[src/rtl/spi_master_ctrl_if.sv]
// rtl/spi_master_ctrl_if.sv - request/response bus and SPI pins of the SPI master sequencer
//
// Ports (signals):
//   req_valid/req_ready/req_rw/req_addr/req_wdata  request handshake from the requester
//   rsp_valid/rsp_rdata                            one-cycle response strobe and read data
//   busy                                           controller not in IDLE
//   sclk/cs/mosi/miso                              SPI pins towards the slave
// Modports: master = requester plus SPI slave side, slave = spi_master_ctrl.
interface spi_master_ctrl_if;
    logic       req_valid;
    logic       req_ready;
    logic       req_rw;
    logic [6:0] req_addr;
    logic [7:0] req_wdata;
    logic       rsp_valid;
    logic [7:0] rsp_rdata;
    logic       busy;
    logic       sclk;
    logic       cs;
    logic       mosi;
    logic       miso;

    modport master (
        output req_valid, req_rw, req_addr, req_wdata, miso,
        input  req_ready, rsp_valid, rsp_rdata, busy, sclk, cs, mosi
    );

    modport slave (
        input  req_valid, req_rw, req_addr, req_wdata, miso,
        output req_ready, rsp_valid, rsp_rdata, busy, sclk, cs, mosi
    );
endinterface

[src/rtl/spi_master_ctrl.sv]
// rtl/spi_master_ctrl.sv - SPI master sequencer: one 16-bit frame (addr7, rw, data8) per request
//
// Ports:
//   clk     system clock, rising edge
//   rst_n   asynchronous active-low reset
//   bus     spi_master_ctrl_if.slave: request handshake, response strobe, busy, SPI pins
// Parameter CLK_DIV: clk cycles per sclk half-period (2..255).
module spi_master_ctrl #(
    parameter int CLK_DIV = 4
) (
    input  logic               clk,
    input  logic               rst_n,
    spi_master_ctrl_if.slave   bus
);

    typedef enum logic [2:0] {IDLE, SETUP, SHIFT, HOLD, GAP} state_t;

    localparam logic [7:0] DIV_RELOAD = 8'(CLK_DIV - 1);

    state_t      r_state;
    state_t      w_next;
    logic [7:0]  r_div;
    logic [4:0]  r_bits;
    logic [15:0] r_tx;
    logic [7:0]  r_rx;
    logic        r_rw;
    logic        r_sclk;
    logic        r_cs;
    logic        r_mosi;
    logic        r_rsp_valid;
    logic [7:0]  r_rsp_rdata;

    logic        w_hs;
    logic        w_div_zero;
    logic        w_rise;
    logic        w_fall;
    logic        w_last_fall;
    logic [15:0] w_tx;

    assign w_hs        = (r_state == IDLE) && bus.req_valid;
    assign w_div_zero  = (r_div == 8'd0);
    // The edge that flips sclk is decided by the current (pre-toggle) level.
    assign w_rise      = (r_state == SHIFT) && w_div_zero && !r_sclk;
    assign w_fall      = (r_state == SHIFT) && w_div_zero && r_sclk;
    assign w_last_fall = w_fall && (r_bits == 5'd16);
    // Reads send zeros in the data phase so the slave never sees stale write data.
    assign w_tx        = {bus.req_addr, bus.req_rw, bus.req_rw ? 8'h00 : bus.req_wdata};

    always_ff @(posedge clk or negedge rst_n) begin
        if (!rst_n) begin
            r_state <= IDLE;
        end else begin
            r_state <= w_next;
        end
    end

    always_comb begin
        w_next = r_state;
        case (r_state)
            IDLE:    if (w_hs)        w_next = SETUP;
            SETUP:   if (w_div_zero)  w_next = SHIFT;
            SHIFT:   if (w_last_fall) w_next = HOLD;
            HOLD:    if (w_div_zero)  w_next = GAP;
            GAP:     if (w_div_zero)  w_next = IDLE;
            default:                  w_next = IDLE;
        endcase
    end

    always_ff @(posedge clk or negedge rst_n) begin
        if (!rst_n) begin
            r_div       <= 8'd0;
            r_bits      <= 5'd0;
            r_tx        <= 16'd0;
            r_rx        <= 8'd0;
            r_rw        <= 1'b0;
            r_sclk      <= 1'b0;
            r_cs        <= 1'b1;
            r_mosi      <= 1'b0;
            r_rsp_valid <= 1'b0;
            r_rsp_rdata <= 8'd0;
        end else begin
            r_rsp_valid <= 1'b0;
            if (r_state == IDLE) begin
                if (w_hs) begin
                    r_tx   <= w_tx;
                    r_rw   <= bus.req_rw;
                    r_cs   <= 1'b0;
                    r_mosi <= w_tx[15];
                    r_div  <= DIV_RELOAD;
                    r_bits <= 5'd0;
                    r_rx   <= 8'd0;
                end
            end else begin
                // One shared half-period timer for SETUP, SHIFT, HOLD and GAP.
                r_div <= w_div_zero ? DIV_RELOAD : r_div - 8'd1;
            end

            if (w_rise) begin
                r_sclk <= 1'b1;
                r_rx   <= {r_rx[6:0], bus.miso};
                r_bits <= r_bits + 5'd1;
            end
            if (w_fall) begin
                r_sclk <= 1'b0;
                r_tx   <= {r_tx[14:0], 1'b0};
                r_mosi <= r_tx[14];
            end

            if ((r_state == HOLD) && w_div_zero) begin
                r_cs        <= 1'b1;
                r_rsp_valid <= 1'b1;
                r_rsp_rdata <= r_rw ? r_rx : 8'h00;
            end
        end
    end

    assign bus.req_ready = (r_state == IDLE);
    assign bus.busy      = (r_state != IDLE);
    assign bus.sclk      = r_sclk;
    assign bus.cs        = r_cs;
    assign bus.mosi      = r_mosi;
    assign bus.rsp_valid = r_rsp_valid;
    assign bus.rsp_rdata = r_rsp_rdata;

endmodule

[src/flat_wrapper.sv]
// flat-port wrapper written by rule: the top's interface ports become plain ports
module spi_master_ctrl_flat 
#(
    parameter int CLK_DIV = 4
)
  (clk, rst_n, bus_req_valid, bus_req_rw, bus_req_addr, bus_req_wdata, bus_miso, bus_req_ready, bus_rsp_valid, bus_rsp_rdata, bus_busy, bus_sclk, bus_cs, bus_mosi);
  spi_master_ctrl_if bus_i ();
  input  logic clk;
  input  logic rst_n;
  input wire logic [$bits(bus_i.req_valid)-1:0] bus_req_valid;
  input wire logic [$bits(bus_i.req_rw)-1:0] bus_req_rw;
  input wire logic [$bits(bus_i.req_addr)-1:0] bus_req_addr;
  input wire logic [$bits(bus_i.req_wdata)-1:0] bus_req_wdata;
  input wire logic [$bits(bus_i.miso)-1:0] bus_miso;
  output wire logic [$bits(bus_i.req_ready)-1:0] bus_req_ready;
  output wire logic [$bits(bus_i.rsp_valid)-1:0] bus_rsp_valid;
  output wire logic [$bits(bus_i.rsp_rdata)-1:0] bus_rsp_rdata;
  output wire logic [$bits(bus_i.busy)-1:0] bus_busy;
  output wire logic [$bits(bus_i.sclk)-1:0] bus_sclk;
  output wire logic [$bits(bus_i.cs)-1:0] bus_cs;
  output wire logic [$bits(bus_i.mosi)-1:0] bus_mosi;
  assign bus_i.req_valid = bus_req_valid;
  assign bus_i.req_rw = bus_req_rw;
  assign bus_i.req_addr = bus_req_addr;
  assign bus_i.req_wdata = bus_req_wdata;
  assign bus_i.miso = bus_miso;
  assign bus_req_ready = bus_i.req_ready;
  assign bus_rsp_valid = bus_i.rsp_valid;
  assign bus_rsp_rdata = bus_i.rsp_rdata;
  assign bus_busy = bus_i.busy;
  assign bus_sclk = bus_i.sclk;
  assign bus_cs = bus_i.cs;
  assign bus_mosi = bus_i.mosi;
  spi_master_ctrl #(.CLK_DIV(CLK_DIV)) u_core (.clk(clk), .rst_n(rst_n), .bus(bus_i));
endmodule
[config.mk]
export PLATFORM = asap7
export DESIGN_NAME = spi_master_ctrl_flat
export DESIGN_NICKNAME = d
export VERILOG_FILES = /design/src/rtl/spi_master_ctrl_if.sv /design/src/rtl/spi_master_ctrl.sv /design/src/flat_wrapper.sv
export SDC_FILE = /design/constraint.sdc
export NUM_CORES = 1
export LEC_CHECK = 0
export ABC_AREA = 1
export BUFFER_PORTS_ARGS = -buffer_cell BUFx2_ASAP7_75t_R
export CAP_MARGIN = 20
export CORE_ASPECT_RATIO = 0.5
export CORE_UTILIZATION = 30
export CORNER = BC
export CTS_BUF_LIST = BUFx8_ASAP7_75t_R BUFx16f_ASAP7_75t_R
export CTS_CLUSTER_DIAMETER = 25
export DETAILED_ROUTE_END_ITERATION = 10
export HOLD_SLACK_MARGIN = 5.0
export SYNTH_ARGS = -nofsm -noshare
export SYNTH_HDL_FRONTEND = slang
export SYNTH_SLANG_ARGS = --single-unit
[constraint.sdc]
# times in ps, capacitances in fF
create_clock -name clk -period 480 [get_ports clk]
set_clock_uncertainty 15 [all_clocks]
set_input_delay 72 -clock clk [delete_from_list [all_inputs] [get_ports clk]]
set_output_delay 72 -clock clk [all_outputs]
set_load 5 [all_outputs]
# == Word level (Yosys, flattened, before mapping) ==
# Cells that the tools add are included.
# totals
register_bits,52
inputBits,20
output_inout_bits,14
wordCells,74
# op_classes
addsub,2
n_eq_ne,10
n_mux,29
reduce_logical,22
# ops
operator,count
8-bit two-way mux,8
15-bit two-way mux,3
3-bit two-way mux,5
5-bit two-way mux,3
3-bit one-hot mux with 5 select lines,1
2-bit nonzero test,7
"2-bit by 1-bit != test with 1-bit output, second input constant",5
1-bit two-way mux,9
8-bit zero test,1
2-bit AND reduction,4
"8-bit by 1-bit subtractor with 8-bit output, second input constant",1
"3-bit by 2-bit equality test with 1-bit output, second input constant",2
1-bit logical AND,6
"5-bit by 1-bit adder with 5-bit output, second input constant",1
"5-bit equality test, second input constant",1
5-bit AND reduction,1
"3-bit by 1-bit equality test with 1-bit output, second input constant",1
"3-bit equality test, second input constant",1
3-bit zero test,1
3-bit nonzero test,1
1-bit zero test,1

# == Longest topological paths before layout ==
# Gate-level depths: netlist of run 1.
# depth
word_depth,6
depth_mapped,8
ltp_nobuf,7

# == Worst setup path before layout of run 1 ==
# No wires, ideal clock.
# synth_timing
path_kind,register -> register
start,reg u_core.r_div[4]
end,reg u_core.r_bits[0]
setup_ps,15.4
arrival_time_ps,182.3
t_required_ps,449.6
setup_slack_ps,267.3
path_stages_with_launch,9
path_buffers,1
synth_period_minus_slack_ps,212.7
path_cell_list,DFFASRHQNx1 > NAND2x2 > NOR2x2 > NAND2x2 > NOR2x2 > NAND2x2 > NAND2x2 > BUFx12f > OAI21x1
# synth_between
elab_chain_len,5
elab_cells_between_ends,7
cone_classes,mux: 1; reduce/logical: 6
# synth_lines
element,line,text
start: declaration,spi_master_ctrl.sv:22,logic [7:0] r_div;
start signal: assignment,spi_master_ctrl.sv:95,r_div <= w_div_zero ? DIV_RELOAD : r_div - 8'd1;
8-bit zero test *,spi_master_ctrl.sv:41,assign w_div_zero = (r_div == 8'd0);
1-bit logical AND * (2 in a row),spi_master_ctrl.sv:43,assign w_rise = (r_state == SHIFT) && w_div_zero && !r_sclk;
2-bit nonzero test (no source line),--,
2-bit AND reduction (no source line),--,
end signal: assignment,spi_master_ctrl.sv:101,r_bits <= r_bits + 5'd1;
end: declaration,spi_master_ctrl.sv:23,logic [4:0] r_bits;
# Mark *: on every way between the ends. The rest lies on a longest branch, timed or not.
# A chain may end at the register's enable or synchronous reset.

# == Worst setup path after layout of run 1 ==
# layout_timing
start,reg u_core.r_state[0]
end,out bus_busy
# layout_between
elab_chain_len,1
# layout_lines
element,line,text
start: declaration,spi_master_ctrl.sv:20,state_t r_state;
start signal: assignment,spi_master_ctrl.sv:53,r_state <= w_next;
3-bit nonzero test,spi_master_ctrl.sv:118,assign bus.busy = (r_state != IDLE);
end: declaration,flat_wrapper.sv:18,output wire logic [$bits(bus_i.busy)-1:0] bus_busy;
# Every way passes these cells.

==> run summary, run 1 <==
outcome: complete, no violations
library cells used by synthesis: 28
routability congestion estimate: 0.523
crit-path max FO: 10
largest net degree at the start of global routing: 53
die height: 10.2 µm
Sink Count: 52
Yosys top cell area share: 0.487
die width: 18.4 µm
Post-CTS Hold Buffers: 0
area leader, netlist: DFFASRHQNx1
DRC: 0
via/cell ratio: 6.17
Slew Limit Fails: 0
setup_tns: 0 ps
Iter 0 DRT Violations: 43
Power Dens Cells: 5200 nW/µm²
postcts setup bufs: 0
Worst-path clk slew: 16 ps
origin of the worst setup path: u_core.r_state[0]
Avg Inst Size Synth: 0.153 µm²
CP Launch Type: flop
post-CTS resize count: 0
Worst Hold End: u_core.r_rx[7]
worst hold path startpoint: u_core.r_rx[7]
unrepaired setup endpoints after global routing: false
worst slew pin tran: 183 ps
final antenna-violating net count: 0
post-synthesis cell count: 264
All-Layer GR Usage: 0.0459
Synth area leaders: DFFASRHQNx1, OAI21x1, OAI22x1
Peak Freq: 3700 MHz
final setup vio count: 0
initial core utilization: 0.306
share of post-route cells with drive strength above 1: 0.204
first-pass GRT wire length: 1.13 mm
grt total ovfl: 0
worst hold path type: reg -> reg
CP cell instances: AND3x1 -> INVx3 -> BUFx2
Slowest-stage cell, CP: DFFASRHQNx1
Final Hold Vio Count: 0
final non-filler cell total: 408
DRT Wirelength: 659 µm
period utilization: 0.563
vias in the first global route: 2392
Core ar.: 133 µm²
Ports: 34
CTS H-tree lvls: 2
vias post-DR: 2518
Cell Area, Synth: 40.5 µm²
Critical Path Max Stage Delay: 56 ps
clock root cell: BUFx8
sequential share of the synthesized area: 0.487
# diodes: 0
Clock Latency Late Sink: 39 ps
average routed wire per standard cell: 1.62 µm
Slew HR: 0.429
Die Area: 188 µm²
Post-DP HPWL: 484 µm
reg-to-reg endpoint: u_core.r_tx[9]
Row Count: 30
Worst R2R Path Depth: 6
Layout area overhead: 16.6%
nets: 367
critical path class: reg -> out
Critical Path RT: 393 ps
CTS Buffer Depth: 2
maximum vdd drop: 1.84 mV
final hold slack: 23.0 ps
placed insts: 400
TritonCTS buffer count: 5
Pre-antenna DRT Iters: 3
P_leak: 25.9 nW
max-cap violations: 0
Reg-to-Reg Start: u_core.r_state[1]
CP Data Arrival Time: 183 ps
CTS tree: done
Ys Warns: 1
# port buffers: 33
synthesized flop and latch total: 52
worst hold stages: 1
nature of the critical path endpoint: output port
R2R setup slack: 219 ps
Period minus WS final: 270 ps
-- where the power goes --
group          switching (W)  leakage (nW)  internal [W]
clock              0.0000609          1.01     0.0000526
combinational     0.00000926          18.7    0.00000280
sequential       0.000000200          6.16      0.000120
total              0.0000704          25.9      0.000175
-- how the worst max path moves through the flow --
| stage | endpoint | slack [ps] | depth (start not counted) |
|---|---|---|---|
| detailed placement | u_core.r_tx[11] | 221 | 6 |
| global placement | u_core.r_tx[10] | 225 | 6 |
| global route | bus_busy | 202 | 3 |
| finish | bus_busy | 210 | 3 |
| CTS | bus_busy | 209 | 3 |
| floorplan | u_core.r_bits[0] | 267 | 8 |
-- flip-flops by register name, summed over array words and instances, names as in the netlist --
name / count
u_core.r_rx: 8
u_core.r_rw: 1
u_core.bus.mosi: 1
u_core.bus.rsp_valid: 1
u_core.bus.cs: 1
u_core.r_tx: 15
u_core.bus.sclk: 1
u_core.r_div: 8
u_core.r_bits: 5
u_core.bus.rsp_rdata: 8
u_core.r_state: 3
-- synthesized netlist by cell type --
cell         count
AOI21x1         15
AOI22x1          2
BUFx3            6
NOR2x1          20
INVx4            1
INVx2            4
AO31x2           1
OAI22x1         16
AO21x1          17
NAND2x2          5
AND2x2           5
TIEHIx1          1
AND3x1          18
OR2x2            1
BUFx12f          1
INVx3            1
INVx1           33
OAI21x1         21
DFFASRHQNx1     52
NOR2x2           4
OR4x1            9
OA31x2           1
NAND3x1          2
XNOR2x2          1
XOR2x2           6
NAND2x1         19
BUFx2            1
AND4x1           1
-- worst max-delay path, delay by kind of cell, from the launching register on --
family / cells / cell delay [ps]
AND/OR/NAND/NOR: 1 / 48
flip-flops: 1 / 56
buffers and inverters: 2 / 39
-- placed cells by master, fill, tap and decap left out, types with 2 or more instances in the layout --
cell type    count
AND2x2           5
AND3x1          18
AO21x1          17
AOI21x1         15
AOI22x1          2
BUFx2           33
BUFx8            5
DFFASRHQNx1     52
INVx1           33
INVx2            4
INVx5            3
NAND2x1         19
NAND2x2          5
NAND3x1          2
NOR2x1          20
NOR2x2           4
OAI21x1         21
OAI22x1         16
OR4x1            9
TIEHIx1         52
XOR2x2           6
-- routing by layer --
| metal | wire (µm) | track usage |
|---|---|---|
| M4 | 39 | 0.0140 |
| M5 | 25 | 0.0148 |
| M7 | 0 | 0 |
| M2 | 286 | 0.109 |
| M3 | 308 | 0.0868 |
| M6 | 0 | 0 |
-- area by class of cell --
class                   instances  area (µm²)
fillers                       651        85.3
flip-flops and latches         52        19.7
multi-input cells             164        18.1
repair buffers                 33        2.41
tie cells                      52        2.27
inverters                      39        1.84
well taps                      60        1.75
clock buffers                   5       0.875
clock inverters                 3       0.306
-- metrics by stage --
| step | power [W] | area [µm²] | setup WS [ps] | utilization |
|---|---|---|---|---|
| 2_1_floorplan | 0.000127 | 42.7 | 267 | - |
| 3_3_place_gp | 0.000135 | 46.0 | 225 | 0.347 |
| 3_5_place_dp | 0.000135 | 46.0 | 221 | 0.347 |
| 4_1_cts | 0.000247 | 47.2 | 209 | 0.356 |
| 5_1_grt | 0.000254 | 47.2 | 202 | 0.356 |
| 6_report | 0.000246 | 47.2 | 210 | 0.356 |
-- logic make-up (layout without fill, tap and decap cells) --
logic type,after synthesis,count (layout),synth area share
AO/OA/AOI/OAI,73,73,0.216
other,1,52,0.00108
AND/OR/NAND/NOR,84,84,0.202
buffers and inverters,47,80,0.0666
flip-flops,52,52,0.487
XOR/XNOR,7,7,0.0277
Note: power is estimated with default switching activity, not from simulation.
==> run 2, diff against run 1 <==
Settings changed: ABC_AREA 1 to 0.
Clock period 480 ps to 245 ps, I/O delays scaled along.
==> run 2 against run 1 <==
Net effect:
- synthesized cell count fell by 3.0%
- global-route usage is 0.26 points higher
- count of clock-buffer cells in the layout did not move
- sequential share of layout area is 0.87 points lower
- utilization grew 2.4 points
- critical endpoint is now bus_req_ready
- largest power group unchanged
- highest routed layer unchanged
==> run summary, run 2 <==
main flop type after synthesis: DFFASRHQNx1 (unchanged)
outcome: complete, no violations (unchanged)
first-pass GRT wire length: 1.18 mm (was 1.13 mm)
final hold slack: 4.58 ps (was 23.0 ps)
vias post-DR: 2737 (was 2518)
Critical Path RT: 193 ps (was 393 ps)
synthesized flop and latch total: 52 (unchanged)
Core ar.: 127 µm² (was 133 µm²)
NetSw: 0.000515 W (was 0.0000704 W)
Crit path max-delay family: buffers and inverters (was flip-flops)
Pre-antenna DRT Iters: 4 (was 3)
setup_tns: 0 ps (unchanged)
Critical path buffers and inverters: 3 (was 2)
Layout area overhead: 21.4% (was 16.6%)
largest net degree at the start of global routing: 28 (was 53)
CTS tree: done (unchanged)
Clock Latency Late Sink: 39 ps (about the same)
Slew HR: 0.715 (was 0.429)
Reg-to-Reg Start: u_core.r_div[5] (was u_core.r_state[1])
Worst R2R Path Depth: 4 (was 6)
reg-to-reg endpoint: u_core.r_tx[13] (was u_core.r_tx[9])
Critical Path Max Stage Delay: 53 ps (was 56 ps)
Clock power frac: 0.170 (was 0.462)
routability congestion estimate: 0.541 (was 0.523)
Post-synth ARST share: 1.00 (unchanged)
# diodes: 0 (unchanged)
CP cell instances: NAND3x1 -> INVx2 -> BUFx3 -> BUFx2 (was AND3x1 -> INVx3 -> BUFx2)
Ys Warns: 1 (unchanged)
Crit path depth: 4 (was 3)
maximum vdd drop: 7.06 mV (was 1.84 mV)
most frequent cells in the layout: DFFASRHQNx1, TIEHIx1, BUFx2 (was DFFASRHQNx1, TIEHIx1, INVx1, BUFx2, OAI21x1)
Row Count: 29 (was 30)
share of post-route cells with drive strength above 1: 0.285 (was 0.204)
CTS Buffer Depth: 2 (unchanged)
die width: 18.3 µm (was 18.4 µm)
Ports: 34 (unchanged)
period utilization: 0.944
max-cap violations: 0 (unchanged)
origin of the worst setup path: u_core.r_state[0] (unchanged)
critical path class: reg -> out (unchanged)
Period minus WS final: 231 ps
post-synthesis cell count: 256 (was 264)
TritonCTS buffer count: 5 (unchanged)
Largest Register: u_core.r_tx (unchanged)
sw frac: 0.392 (was 0.287)
via/cell ratio: 6.58 (was 6.17)
DRT Wirelength: 737 µm (was 659 µm)
Worst-path clk slew: 17 ps (was 16 ps)
CP Launch Type: flop (unchanged)
Slew Limit Fails: 0 (unchanged)
average routed wire per standard cell: 1.77 µm (was 1.62 µm)
count leader, synth: DFFASRHQNx1 (unchanged)
final antenna-violating net count: 0 (unchanged)
crit-path max FO: 10 (unchanged)
nets: 377 (was 367)
worst hold path type: in -> reg (was reg -> reg)
P_leak: 21.6 nW (was 25.9 nW)
Gate power share: 0.384 (was 0.049)
max FFs per register: 15 (unchanged)
Avg Inst Size Synth: 0.155 µm² (was 0.153 µm²)
Synth area leaders: DFFASRHQNx1, NOR2x1, AO221x1 (was DFFASRHQNx1, OAI21x1, OAI22x1)
library cells used by synthesis: 31 (was 28)
unrepaired setup endpoints after global routing: false (unchanged)
Power Dens Cells: 27300 nW/µm² (was 5200 nW/µm²)
nature of the critical path endpoint: output port (unchanged)
die height: 10.1 µm (was 10.2 µm)
Yosys top cell area share: 0.496 (was 0.487)
Critical Path Sink: bus_req_ready (was bus_busy)
Iter 0 DRT Violations: 115 (was 43)
post-CTS resize count: 0 (unchanged)
Slowest-stage cell, CP: DFFASRHQNx1 (unchanged)
Cell Area, Synth: 39.7 µm² (was 40.5 µm²)
Peak Freq: 4320 MHz
CP Data Arrival Time: 180 ps (was 183 ps)
initial core utilization: 0.313 (was 0.306)
final setup vio count: 0 (unchanged)
All-Layer GR Usage: 0.0485 (was 0.0459)
CTS H-tree lvls: 2 (unchanged)
Final Hold Vio Count: 0 (unchanged)
R2R setup slack: 14 ps (was 219 ps)
synth cell count leaders: DFFASRHQNx1, INVx1, NOR2x1 (was DFFASRHQNx1, INVx1, OAI21x1)
area leader, netlist: DFFASRHQNx1 (unchanged)
fillers: 606 (was 651)
# port buffers: 33 (unchanged)
Die Area: 185 µm² (was 188 µm²)
vias in the first global route: 2403 (was 2392)
clock root cell: BUFx8 (unchanged)
worst slew pin tran: 91.2 ps (was 183 ps)
Post-DP HPWL: 540 µm (was 484 µm)
worst hold stages: 3 (was 1)
Flop pwr share: 0.446 (was 0.488)
Int Pwr: 0.000800 W (was 0.000175 W)
grt total ovfl: 0 (unchanged)
sequential share of the synthesized area: 0.496 (was 0.487)
Sink Count: 52 (unchanged)
DRC: 0 (unchanged)
## run 2: changes by cell type in the layout (fill, tap and decap cells not counted), sizes merged, moves of 9 or more
| cell | before | now |
|---|---|---|
| AO221 | 0 | 14 |
| OAI21 | 21 | 10 |
| AND2 | 5 | 14 |
| NAND2 | 24 | 7 |
| BUF | 38 | 62 |
| AND4 | 1 | 11 |
| OAI22 | 16 | 5 |
## run 2: power groups by stage
stage	clock [W]	sequential, W	combinational, W
after floorplan	0	0.000559	0.000440
after CTS	0.000227	0.000591	0.000485
final	0.000224	0.000586	0.000505
after global routing	0.000236	0.000595	0.000530
after detailed placement	0	0.000597	0.000482
after global placement	0	0.000597	0.000480
## run 2: worst min-delay path by stage
| stage | endpoint | from |
|---|---|---|
| finish | u_core.r_rx[0] | bus_miso |
| global route | u_core.r_rx[0] | bus_miso |
| CTS | u_core.r_rx[0] | bus_miso |
| detailed placement | u_core.r_rx[7] | u_core.r_rx[6] |
| global placement | u_core.r_rx[7] | u_core.r_rx[6] |
| floorplan | u_core.bus.cs | rst_n |
## run 2: per-stage QoR
stage	instances	power [W]	cell area (µm²)	utilization	worst slack, ps
global route	416	0.00136	48.2	0.380	7.81
finish	416	0.00132	48.2	0.380	13.6
detailed placement	392	0.00108	45.6	0.359	19.7
CTS	409	0.00130	47.6	0.375	2.81
floorplan	307	0.000999	42.0	-	35.2
global placement	392	0.00108	45.6	0.359	21.4
## run 2: cell type report
| type | count | area, µm² | area share |
|---|---|---|---|
| clock buffer | 5 | 0.875 | 0.0181 |
| tie | 52 | 2.27 | 0.0472 |
| sequential | 52 | 19.7 | 0.409 |
| multi-input combinational | 152 | 17.1 | 0.354 |
| timing repair buffer | 57 | 4.43 | 0.0919 |
| inverter | 37 | 1.65 | 0.0342 |
| clock inverter | 3 | 0.510 | 0.0106 |
| tap | 58 | 1.69 | 0.0351 |
## run 2: cells by family after synthesis
logic type	after synthesis	synth area share
AND/OR/NAND/NOR	76	0.188
other	1	0.00110
XOR/XNOR	2	0.00807
buffers and inverters	51	0.0730
AO/OA/AOI/OAI	74	0.234
flip-flops	52	0.496
## run 2: per-layer routing
layer | GRT usage | wire length (µm) | vias to the layer above | share of wire
M7 | 0 | 0 | - | 0
M6 | 0 | 0 | 0 | 0
M5 | 0.0131 | 24 | 0 | 0.033
M4 | 0.0119 | 60 | 32 | 0.081
M3 | 0.0893 | 344 | 134 | 0.47
M2 | 0.122 | 306 | 1520 | 0.42
M1 | - | - | 1051 | -
## run 2: worst min-delay path: cells and delay by family
family                 cells  cell delay, ps
AOI/OAI and AO/OA          1              13
and+or+nand+nor            1              12
buffers and inverters      1              11
## run 2: timing repair
action | in CTS | in global routing
hold buffers | 9 | 0
setup buffers | 0 | 7
hold endpoints to repair | 32 | 0
setup endpoints to repair | 0 | 1
